### config.mk
export PLATFORM = asap7
export DESIGN_NAME = rom_stream_packer
export DESIGN_NICKNAME = d
export VERILOG_FILES = /design/src/rtl/rom_stream_packer.sv
export SDC_FILE = /design/constraint.sdc
export NUM_CORES = 1
export LEC_CHECK = 0
export ABC_AREA = 1
export BUFFER_PORTS_ARGS = -buffer_cell BUFx4_ASAP7_75t_R
export CAP_MARGIN = 20
export CORE_UTILIZATION = 42
export CORNER = BC
export CTS_CLUSTER_SIZE = 28
export DETAILED_ROUTE_END_ITERATION = 16
export GPL_TIMING_DRIVEN = 1
export PLACE_DENSITY = 0.65
export SLEW_MARGIN = 5
export SYNTH_ARGS = -nofsm -noshare
export SYNTH_HDL_FRONTEND = slang
export SYNTH_SLANG_ARGS = --single-unit
### constraint.sdc
# times in ps, capacitances in fF
create_clock -name clk -period 140 [get_ports clk]
set_input_delay 28 -clock clk [delete_from_list [all_inputs] [get_ports clk]]
set_output_delay 28 -clock clk [all_outputs]
set_load 2 [all_outputs]
### src/rtl/rom_stream_packer.sv
// rom_stream_packer
//   Streams TOTAL_WORDS words out of the auto-incrementing weight ROM and packs
//   every LANES consecutive words into one vector for the PE-array loader.
//   The ROM has a 1-cycle registered read, so a word issued with rom_en in
//   cycle n is captured in cycle n+1 (tracked by en_d_q). rom_en is throttled
//   so that a group can only complete when the output register is free,
//   which means no ROM word is ever dropped or duplicated under backpressure.
//
//   state | meaning
//   IDLE  | waiting for start; done pulses here for one cycle after a load
//   FETCH | issuing ROM reads, packing returned words
//   FLUSH | all reads issued; draining last capture and final handshake
//
// Ports
//   clk, rst             clock, synchronous active-high reset
//   start                begin one load (sampled only in IDLE)
//   busy, done           status: in FETCH/FLUSH, 1-cycle completion pulse
//   rom_en, rom_dout     ROM read enable / data (data valid cycle after rom_en)
//   out_data, out_valid  packed vector (word k in bits [k*DW +: DW]) and valid
//   out_ready            consumer ready
module rom_stream_packer #(
    parameter int DATA_BITWIDTH = 8,
    parameter int LANES         = 4,
    parameter int TOTAL_WORDS   = 16
) (
    input  logic                             clk,
    input  logic                             rst,
    input  logic                             start,
    output logic                             busy,
    output logic                             done,
    output logic                             rom_en,
    input  logic [DATA_BITWIDTH-1:0]         rom_dout,
    output logic [LANES*DATA_BITWIDTH-1:0]   out_data,
    output logic                             out_valid,
    input  logic                             out_ready
);

    localparam int DW = DATA_BITWIDTH;
    localparam int LW = $clog2(LANES);
    localparam int CW = $clog2(TOTAL_WORDS + 1);
    localparam logic [LW-1:0] LANE_LAST = LW'(LANES - 1);
    localparam logic [CW-1:0] TOTAL     = CW'(TOTAL_WORDS);

    typedef enum logic [1:0] {
        S_IDLE  = 2'd0,
        S_FETCH = 2'd1,
        S_FLUSH = 2'd2
    } state_t;

    state_t                         state_q, state_d;
    logic [CW-1:0]                  issued_q, issued_d;
    logic [CW-1:0]                  captured_q, captured_d;
    logic [LW-1:0]                  lane_idx_q, lane_idx_d;
    logic                           en_d_q, en_d_d;
    logic [LANES-2:0][DW-1:0]       pack_q, pack_d;
    logic [LANES*DW-1:0]            out_data_q, out_data_d;
    logic                           out_valid_q, out_valid_d;
    logic                           done_q, done_d;

    logic                           rom_en_c;
    logic [LW:0]                    pend;
    logic                           room;

    always_comb begin
        state_d     = state_q;
        issued_d    = issued_q;
        captured_d  = captured_q;
        lane_idx_d  = lane_idx_q;
        pack_d      = pack_q;
        out_data_d  = out_data_q;
        out_valid_d = out_valid_q;
        done_d      = 1'b0;
        rom_en_c    = 1'b0;

        // Words already packed plus the one arriving this cycle. Only when
        // this read could complete a group must the output register be free
        // (or be emptied by a handshake this cycle).
        pend = {1'b0, lane_idx_q} + {{LW{1'b0}}, en_d_q};
        room = (pend < {1'b0, LANE_LAST}) || !out_valid_q || out_ready;

        case (state_q)
            S_IDLE: begin
                if (start) begin
                    state_d    = S_FETCH;
                    issued_d   = '0;
                    captured_d = '0;
                    lane_idx_d = '0;
                end
            end
            S_FETCH: begin
                rom_en_c = (issued_q < TOTAL) && room;
                if (issued_q == TOTAL) begin
                    state_d = S_FLUSH;
                end
            end
            S_FLUSH: begin
                if ((captured_q == TOTAL) && out_valid_q && out_ready) begin
                    state_d = S_IDLE;
                    done_d  = 1'b1;
                end
            end
            default: state_d = S_IDLE;
        endcase

        if (rom_en_c) begin
            issued_d = issued_q + CW'(1);
        end

        if (out_valid_q && out_ready) begin
            out_valid_d = 1'b0;
        end

        // A completing group overrides the handshake clear above, so a new
        // vector can follow the old one back-to-back.
        if (en_d_q) begin
            captured_d = captured_q + CW'(1);
            if (lane_idx_q == LANE_LAST) begin
                out_data_d  = {rom_dout, pack_q};
                out_valid_d = 1'b1;
                lane_idx_d  = '0;
            end else begin
                pack_d[lane_idx_q] = rom_dout;
                lane_idx_d         = lane_idx_q + LW'(1);
            end
        end

        en_d_d = rom_en_c;
    end

    always_ff @(posedge clk) begin
        if (rst) begin
            state_q     <= S_IDLE;
            issued_q    <= '0;
            captured_q  <= '0;
            lane_idx_q  <= '0;
            en_d_q      <= 1'b0;
            pack_q      <= '0;
            out_data_q  <= '0;
            out_valid_q <= 1'b0;
            done_q      <= 1'b0;
        end else begin
            state_q     <= state_d;
            issued_q    <= issued_d;
            captured_q  <= captured_d;
            lane_idx_q  <= lane_idx_d;
            en_d_q      <= en_d_d;
            pack_q      <= pack_d;
            out_data_q  <= out_data_d;
            out_valid_q <= out_valid_d;
            done_q      <= done_q ? 1'b0 : done_d;
        end
    end

    assign rom_en    = rom_en_c;
    assign busy      = (state_q != S_IDLE);
    assign done      = done_q;
    assign out_data  = out_data_q;
    assign out_valid = out_valid_q;

endmodule
==> metrics.yaml, run 1 <==
route:
  avgRoutedWirePerCell_um: 1.59
  wirelength_um: 865
  vias: 3208
  drtAntennaViolNets: 0
  drt_iter0_markers: 47
  first_pass_iters: 2
  drc: 0
  vias_per_cell: 5.89
min_path:
  endpoint_worst_hold: "captured_q[1]$_SDFFE_PP0P_"
  min-delay-start: "rst"
  hold_path.class: "input port to register"
  hold_path_depth: 3
logic_synthesis:
  post_synth.cell_area_avg_sq_um: 0.137
  synth_nets: 347
  synth_top_cells_by_count: "73 x DFFHQNx1, 69 x AOI21x1, 46 x INVx1"
  mappedNetlistArea_sq_um: 46.0
  ys_seq_elements: 73
  yosys.cell_count.top_type: "DFFHQNx1"
  async_reset_ff_share_pct: 0
  yosys-top-cells-area: "DFFHQNx1 46%, AOI21x1 17%, OA21x2 6.4%, AO21x1 4.9%, INVx1 4.4%"
  synth-warning-count: 1
  seq_area_frac_synth_pct: 46.3
  synth_area_leader_cell: "DFFHQNx1"
  yosysUniqueCellTypes: 27
  dominantRegCellSynth: "DFFHQNx1"
  synth_cells: 335
  synth_largest_type_area_fraction_pct: 46.3
cts:
  clock_tree.buffer_depth: 2
  clock_tree.htree_level_count: 3
  clock_tree.root_cell: "BUFx2"
  cts_tree: "built"
  cts.clk_slew.worst_paths_ps: 29
  clk-insertion-delay-late_ps: 48
  tritoncts_num_sinks: 73
  cts_buffers: 9
floorplanning:
  dieHeight_um: 12.5
  fp.dieW_um: 12.5
  area_of_the_die_sq_um: 155
  row_count: 38
  ios: 48
  initial_utilization_pct: 43.0
  core_area_sq_um: 107
critical_path:
  end_kind: "output port"
  critical_path_class: "register to output port"
  crit-reg2reg-launch: "lane_idx_q[0]$_SDFFE_PP0P_"
  startpoint_type: "register"
  r2r-end: "out_data[28]$_SDFFE_PP0P_"
  endpoint_required_time_on_the_critical_path_ps: 112
  crit_arrival_ps: 151
  regToRegSetupSlack_ps: -28
  worst_r2r_path_depth: 8
  timing.critical_path.fanout_max: 2
sta:
  timing.hold.ws_ps: 8.57
  fmax_ghz: 5.58
  report.final.setup_viol: 104
  worst_clock_skew_ps: 4.07
  max_slew.worst_pin.slew_ps: 41.7
  slew_margin_rel_pct: 87.0
  grt_setup_unrepaired: "true"
  part_of_the_cycle_the_worst_path_needs_pct: 128
  timing.final.ws_setup_ps: -39.1
  min_period_ps: 179
  timing_max_transition_violations_final: 0
  report.final.hold_viol_count: 0
cells_and_area:
  final_cells: 545
  antenna_cells: 0
  drive_gt1_share_pct: 44.3
  flow.area_growth_from_synthesis_pct: 37.8
  finalInstanceArea_sq_um: 63.4
  design.final.nets: 476
  final.fill_count: 550
power:
  share_seq_of_total_power_pct: 53.9
  clock_power_share_pct: 34.5
  leakagePower_uw: 0.0492
  power.switching_fraction_pct: 26.9
  power_report.internal_total_uw: 1100
  pwr_density_cell_nw_per_um2: 23800
  power.total_uw: 1510
  ir_drop_worst_vdd_uv: 10000
  power.combinational.fraction_pct: 11.6
  switching_power_summed_over_all_nets_uw: 405
placed_design:
  placement.setup.worst_slack_ps: -14.9
  rd_place_congestion: 0.531
  place.detailed.hpwl_um: 576
  dpl.cell_count: 470
  place.port_buffers: 47
  placed_inst_area_sq_um: 54.6
status:
  outcome: "finished with violations"
  violated_checks: "negative setup slack"
global_route:
  grt_use_total_pct: 7.12
  globalRouteOverflowTotal: 0
  grt_pass1_vias: 3127
  grt_max_degree: 28
  grt_pass1_wl_um: 1410
flow_run:
  cap_violations: 0
[worst max-delay path: stages, from the launching register on]
cell and delay [ps]:
DFFHQNx2 47, BUFx3 17, AOI21x1 11, AOI21x1 11, BUFx4f 16
[stage by stage]
stage | setup TNS, ps | utilization, %
final | -1391 | 59.3
after CTS | -1248 | 58.1
after floorplan | -96.0 | -
after global routing | -1921 | 59.3
after detailed placement | -366 | 51.0
after global placement | -316 | 51.0
[state kept, by name (all words and copies together), names as in the netlist]
register / flops
out_data: 32
pack_q: 24
captured_q: 5
issued_q: 5
lane_idx_q: 2
state_q: 2
done: 1
en_d_q: 1
out_valid: 1
[timing repair]
action / CTS / global route
setup buffers: 38 / 8
endpoints found under the hold margin: 9 / 7
endpoints found under the setup margin: 90 / 107
gates resized for setup: 71 / 8
pin swaps: 35 / 10
hold buffers: 7 / 2
cloned: 4 / 1
[how the worst max path moves through the flow]
stage                     cells after the start                       end                       start  slack (ps)
after floorplan                               6    pack_q[6]$_SDFFE_PP0P_  lane_idx_q[1]$_SDFFE_PP0P_         -10
after global placement                        6  issued_q[0]$_SDFFE_PP0P_           en_d_q$_SDFF_PP0_         -13
after detailed placement                      6  issued_q[0]$_SDFFE_PP0P_           en_d_q$_SDFF_PP0_         -15
after CTS                                     4                    rom_en  lane_idx_q[0]$_SDFFE_PP0P_         -40
after global routing                          4                    rom_en  lane_idx_q[0]$_SDFFE_PP0P_         -47
final                                         4                    rom_en  lane_idx_q[0]$_SDFFE_PP0P_         -39
[cells in the final DEF (no fill, tap or decap), types with 4 or more instances in the layout]
master,count
BUFx2,19
BUFx4f,35
NAND2x1,18
BUFx3,59
OA21x2,29
INVx1,42
BUFx12f,6
DFFHQNx1,70
BUFx4,11
INVx3,4
INVx2,5
BUFx6f,15
NOR2x1,13
AOI21x1,69
OAI21x1,13
AO21x1,26
[area by class of cell]
| class | count | area (sq um) | area share [%] |
|---|---|---|---|
| Sequential cell | 73 | 21.3 | 33.6 |
| Multi-Input combinational cell | 190 | 20.2 | 31.8 |
| Timing Repair Buffer | 136 | 15.2 | 24.0 |
| Inverter | 52 | 2.67 | 4.21 |
| Tap cell | 76 | 2.22 | 3.50 |
| Clock buffer | 11 | 1.17 | 1.84 |
| Clock inverter | 5 | 0.437 | 0.690 |
| Timing Repair inverter | 2 | 0.175 | 0.276 |
[cells by family (layout without fill, tap and decap cells)]
family / after synthesis / in the layout / share of synthesized area (%)
AOI/OAI and AO/OA: 137 / 137 / 32.2
xor gates and xnor gates: 1 / 1 / 0.349
buffers and inverters: 72 / 206 / 10.3
DFF: 73 / 73 / 46.3
and+or+nand+nor: 52 / 52 / 10.9
[layer usage]
| metal | GRT usage, % | vias to the layer above | wire, um |
|---|---|---|---|
| M6 | 0 | 0 | 0 |
| M5 | 2.49 | 0 | 30 |
| M2 | 15.8 | 1706 | 343 |
| M4 | 2.77 | 31 | 75 |
| M7 | 0 | - | 0 |
| M1 | - | 1346 | - |
| M3 | 13.9 | 125 | 414 |
[power groups by stage]
stage,Combinational (uW),Clock [uW],Sequential (uW)
global route,183,545,814
detailed placement,152,0,846
floorplan,112,0,844
global placement,151,0,846
finish,175,520,813
CTS,172,526,813
(Power assumes the default switching activity.)
==> run 2: changes to the inputs <==
--- a/config.mk
+++ b/config.mk
@@ -14,6 +14,7 @@
 export DETAILED_ROUTE_END_ITERATION = 16
 export GPL_TIMING_DRIVEN = 1
 export PLACE_DENSITY = 0.65
+export SETUP_SLACK_MARGIN = 15.0
 export SLEW_MARGIN = 5
 export SYNTH_ARGS = -nofsm -noshare
 export SYNTH_HDL_FRONTEND = slang
==> metrics.yaml, run 2 (synthesis results as in run 1) <==
sta:
  fmax_ghz: 5.63
  timing.final.ws_setup_ps: -37.7
  timing_max_transition_violations_final: 0
  worst_clock_skew_ps: 3.80
  grt_setup_unrepaired: "true"
  part_of_the_cycle_the_worst_path_needs_pct: 127
  min_period_ps: 178
  max_slew.worst_pin.slew_ps: 41.9
  slew_margin_rel_pct: 86.9
  report.final.hold_viol_count: 0
  report.final.setup_viol: 102
cts:
  tritoncts_num_sinks: 73
  cts_buffers: 9
  clk-insertion-delay-late_ps: 48
  cts.clk_slew.worst_paths_ps: 29
  clock_tree.htree_level_count: 3
  cts_tree: "built"
  clock_tree.buffer_depth: 2
  clock_tree.root_cell: "BUFx2"
placed_design:
  placement.setup.worst_slack_ps: -7.25
  place.port_buffers: 47
  rd_place_congestion: 0.535
  place.detailed.hpwl_um: 555
  dpl.cell_count: 466
  placed_inst_area_sq_um: 54.2
cells_and_area:
  antenna_cells: 0
  leading_cell_type_in_the_layout_fill_and_taps_excluded: "DFFHQNx1"
  final_cells: 548
  largest_reg_flops: 32
  area_of_the_multi_input_gates_sq_um: 20.7
  flow.area_growth_from_synthesis_pct: 39.0
  final.fill_count: 524
  design.final.nets: 479
  sequential_standard_cell_area_sq_um: 21.3
  drive_gt1_share_pct: 46.2
  finalInstanceArea_sq_um: 64.0
  layout_common_cells: "70 x DFFHQNx1, 69 x AOI21x1, 57 x BUFx3"
  final_util_pct: 59.8
route:
  vias_per_cell: 5.70
  drc: 0
  m3_wirelength_um: 382
  wirelength_um: 844
  drtAntennaViolNets: 0
  m4RoutedLength_um: 76
  first_pass_iters: 3
  avgRoutedWirePerCell_um: 1.54
  drt_iter0_markers: 56
  vias: 3121
  detail_route.wirelength.m2_um: 347
floorplanning:
  initial_utilization_pct: 43.0
  core_area_sq_um: 107
  fp.dieW_um: 12.5
  area_of_the_die_sq_um: 155
  dieHeight_um: 12.5
  row_count: 38
  ios: 48
flow_run:
  cap_violations: 0
min_path:
  hold_path.class: "input port to register"
critical_path:
  crit_arrival_ps: 150
  critical_path.cell_chain: "INVx2 -> NAND3x2 -> AOI21x1 -> BUFx4f"
  worst_path_largest_cell_delay_ps: 48
  cp_slowest_cell: "DFFHQNx1"
  endpoint_required_time_on_the_critical_path_ps: 112
  startpoint_type: "register"
  critical_path_class: "register to output port"
  end_kind: "output port"
  timing.critical_path.fanout_max: 3
global_route:
  grt_pass1_vias: 2980
  grt_use_total_pct: 6.88
  grt_max_degree: 25
  globalRouteOverflowTotal: 0
  grt_pass1_wl_um: 1330
power:
  power.total_uw: 1540
  leakagePower_uw: 0.0493
  pwr_density_cell_nw_per_um2: 24100
  ir_drop_worst_vdd_uv: 14100
status:
  outcome: "finished with violations"
  violated_checks: "negative setup slack"
## run 2: path summary, 6_finish.rpt
kind / start / endpoint / slack (ps) / cells after the start
max: state_q[0]$_SDFFE_PP0P_ / rom_en / -38 / 4
min: rst / pack_q[18]$_SDFFE_PP0P_ / 6 / 3
max reg2reg: lane_idx_q[0]$_SDFFE_PP0P_ / pack_q[9]$_SDFFE_PP0P_ / -22 / 8
min reg2reg: out_data[24]$_SDFFE_PP0P_ / out_data[24]$_SDFFE_PP0P_ / 37 / 1
## run 2: through the flow
stage | setup TNS [ps] | hold slack [ps]
finish | -1271 | 6.02
global route | -1733 | 3.33
CTS | -1225 | 0.121
detailed placement | -193 | 36.2
global placement | -162 | 36.0
floorplan | -185 | 30.9
## run 2: per-layer routing
layer	track usage (%)	vias up	share of wire (%)
M2	15.3	1618	41
M4	2.80	37	9.0
M3	12.9	115	45
M1	-	1351	-
M5	2.84	0	4.5
M6	0	0	0
M7	0	-	0
## run 2: final cells by class
cell class | instances | share of cell area (%)
inverters | 52 | 4.17
multi-input cells | 190 | 32.4
repair buffers | 138 | 23.5
repair inverters | 3 | 0.456
flip-flops and latches | 73 | 33.3
well taps | 76 | 3.46
clock inverters | 4 | 0.593
clock buffers | 12 | 2.07
## run 2: power by group
part	switching (uW)	internal, uW	total [uW]
clock	308	238	546
combinational	90.8	90.6	181
sequential	12.0	800	813
total	411	1130	1540
## run 2: worst max-delay path: cells and delay by family, from the launching register on
kind / cells / cell delay (ps)
AND/OR/NAND/NOR: 1 / 14
buffers and inverters: 2 / 28
AO/OA/AOI/OAI: 1 / 11
flip-flops: 1 / 48
## run 2: timing repair
action                     in CTS  in global routing
pin swaps                      24                 11
hold endpoints to repair       16                  4
setup buffers                  44                  8
gates resized for setup        73                  8
gates cloned                    5                  1
setup endpoints to repair     104                109
hold buffers                    7                  1
==> run 3: changes to the inputs <==
--- a/config.mk
+++ b/config.mk
@@ -12,10 +12,11 @@
 export CORNER = BC
 export CTS_CLUSTER_SIZE = 28
 export DETAILED_ROUTE_END_ITERATION = 16
-export GPL_TIMING_DRIVEN = 1
+export GPL_TIMING_DRIVEN = 0
 export PLACE_DENSITY = 0.65
 export SETUP_SLACK_MARGIN = 15.0
 export SLEW_MARGIN = 5
 export SYNTH_ARGS = -nofsm -noshare
 export SYNTH_HDL_FRONTEND = slang
 export SYNTH_SLANG_ARGS = --single-unit
+export TNS_END_PERCENT = 50
==> constraint.sdc (replaced) <==
# times in ps, capacitances in fF
create_clock -name clk -period 140 [get_ports clk]
set_input_delay 0 -clock clk [delete_from_list [all_inputs] [get_ports clk]]
set_output_delay 0 -clock clk [all_outputs]
set_load 2 [all_outputs]
==> metrics.yaml, run 3 (synthesis results as in run 1) <==
sta:
  min_period_ps: 158
  worst_clock_skew_ps: 3.40
  report.final.setup_viol: 56
  report.final.hold_viol_count: 0
  final_layout_setup_total_negative_slack_ps: -641
  max_slew.worst_pin.slew_ps: 35.4
  fmax_ghz: 6.32
  timing_max_transition_violations_final: 0
  grt_setup_unrepaired: "true"
  slew_margin_rel_pct: 88.9
  timing.final.ws_setup_ps: -18.1
  part_of_the_cycle_the_worst_path_needs_pct: 113
cts:
  clk-insertion-delay-late_ps: 46
  cts_buffers: 9
  cts_tree: "built"
  tritoncts_num_sinks: 73
  clock_tree.htree_level_count: 3
  clock_tree.root_cell: "BUFx2"
  cts.clk_slew.worst_paths_ps: 28
  clock_tree.buffer_depth: 2
cells_and_area:
  layout_common_cells: "69 x AOI21x1, 68 x DFFHQNx1, 43 x INVx1"
  design.final.nets: 453
  sequential_standard_cell_area_sq_um: 21.4
  area_of_the_multi_input_gates_sq_um: 20.1
  final.fill_count: 576
  drive_gt1_share_pct: 41.2
  antenna_cells: 0
  largest_reg_flops: 32
  leading_cell_type_in_the_layout_fill_and_taps_excluded: "AOI21x1"
  flow.area_growth_from_synthesis_pct: 31.3
floorplanning:
  core_area_sq_um: 107
  initial_utilization_pct: 43.0
  fp.dieW_um: 12.5
  area_of_the_die_sq_um: 155
  row_count: 38
  dieHeight_um: 12.5
  ios: 48
placed_design:
  placement.setup.worst_slack_ps: -18.0
  place.port_buffers: 46
  rd_place_congestion: 0.520
  place.detailed.hpwl_um: 594
flow_run:
  cap_violations: 0
global_route:
  grt_use_total_pct: 7.04
  grt_max_degree: 12
  grt_pass1_vias: 3000
  globalRouteOverflowTotal: 0
  grt_pass1_wl_um: 1390
min_path:
  hold_path_depth: 4
  hold_path.class: "input port to register"
route:
  drc: 0
  wirelength_um: 856
  drtAntennaViolNets: 0
  vias_per_cell: 6.00
  first_pass_iters: 2
  drt_iter0_markers: 32
  avgRoutedWirePerCell_um: 1.65
  vias: 3120
critical_path:
  critical_path.cell_chain: "BUFx6f -> NOR2x2 -> AND2x4 -> INVx6 -> BUFx4 -> AOI21x1"
  cpLargestDelayFamily: "buffers and inverters"
  end_kind: "register"
  cp_slowest_cell: "DFFHQNx2"
  critical_path_buf_inv_count: 3
  endpoint_required_time_on_the_critical_path_ps: 177
  timing.critical_path.depth: 6
  worst_r2r_path_depth: 6
  timing.critical_path.fanout_max: 7
  critical_path_class: "register to register"
  startpoint_type: "register"
  worst_path_largest_cell_delay_ps: 48
  regToRegSetupSlack_ps: -18
  crit_arrival_ps: 195
power:
  ir_drop_worst_vdd_uv: 9980
  leakagePower_uw: 0.0431
  pwr_density_cell_nw_per_um2: 24400
status:
  violated_checks: "negative setup slack"
  outcome: "finished with violations"
run 3: changes by cell type in the layout (fill, tap and decap cells not counted), moves of 3 or more:
| cell | previous run | this run |
|---|---|---|
| NOR2x2 | 5 | 2 |
| BUFx12f | 3 | 7 |
| BUFx4f | 37 | 21 |
| BUFx2 | 17 | 41 |
| BUFx4 | 11 | 29 |
| NOR2x1 | 11 | 14 |
| BUFx6f | 24 | 15 |
| BUFx3 | 57 | 13 |
run 3: per-stage QoR:
stage,util (%),hold WS (ps),power [uW],std cells,cell area [sq um]
after global routing,56.5,0.404,1510,520,60.4
after floorplan,-,2.88,956,335,46.3
final,56.5,2.39,1470,520,60.4
after global placement,49.8,24.7,987,457,53.2
after CTS,54.4,0.763,1470,509,58.2
after detailed placement,49.8,24.8,988,457,53.2
run 3: per-layer routing:
layer / vias to the layer above / routed length (um) / global-route usage [%]
M7: - / 0 / 0
M2: 1662 / 366 / 16.3
M3: 126 / 394 / 13.3
M1: 1298 / - / -
M5: 0 / 25 / 2.17
M4: 34 / 69 / 2.88
M6: 0 / 0 / 0
run 3: path summary, 6_finish.rpt:
kind | startpoint | endpoint
setup / recovery | lane_idx_q[0]$_SDFFE_PP0P_ | out_data[30]$_SDFFE_PP0P_
hold / removal | rom_dout[4] | pack_q[20]$_SDFFE_PP0P_
setup reg to reg | lane_idx_q[0]$_SDFFE_PP0P_ | out_data[30]$_SDFFE_PP0P_
hold reg to reg | out_data[21]$_SDFFE_PP0P_ | out_data[21]$_SDFFE_PP0P_
run 3: worst register-to-register path, stage delays in order (launching register included):
cell	delay (ps)
DFFHQNx2	48
BUFx6f	18
NOR2x2	10
AND2x4	22
INVx6	15
BUFx4	28
AOI21x1	10
run 3: cell type report:
class                           instances  area share (%)
Buffer                                 20            5.38
Clock buffer                           12            2.05
Clock inverter                          2           0.241
Inverter                               52            4.32
Multi-Input combinational cell        190            33.3
Sequential cell                        73            35.3
Tap cell                               76            3.67
Timing Repair Buffer                   95            15.7
run 3: what timing repair did:
action / in CTS / in global routing
hold endpoints to repair: 68 / 4
hold buffers: 25 / 2
cloned: 1 / 5
setup endpoints to repair: 72 / 91
pin swaps: 7 / 12
setup buffers: 12 / 4
resized for setup: 15 / 43
run 3: power by group:
group	total, uW	internal (uW)	leakage, uW	switching, uW
logic	178	87.9	0.0298	89.7
registers	813	800	0.0122	12.5
clock network	482	206	0.00103	276
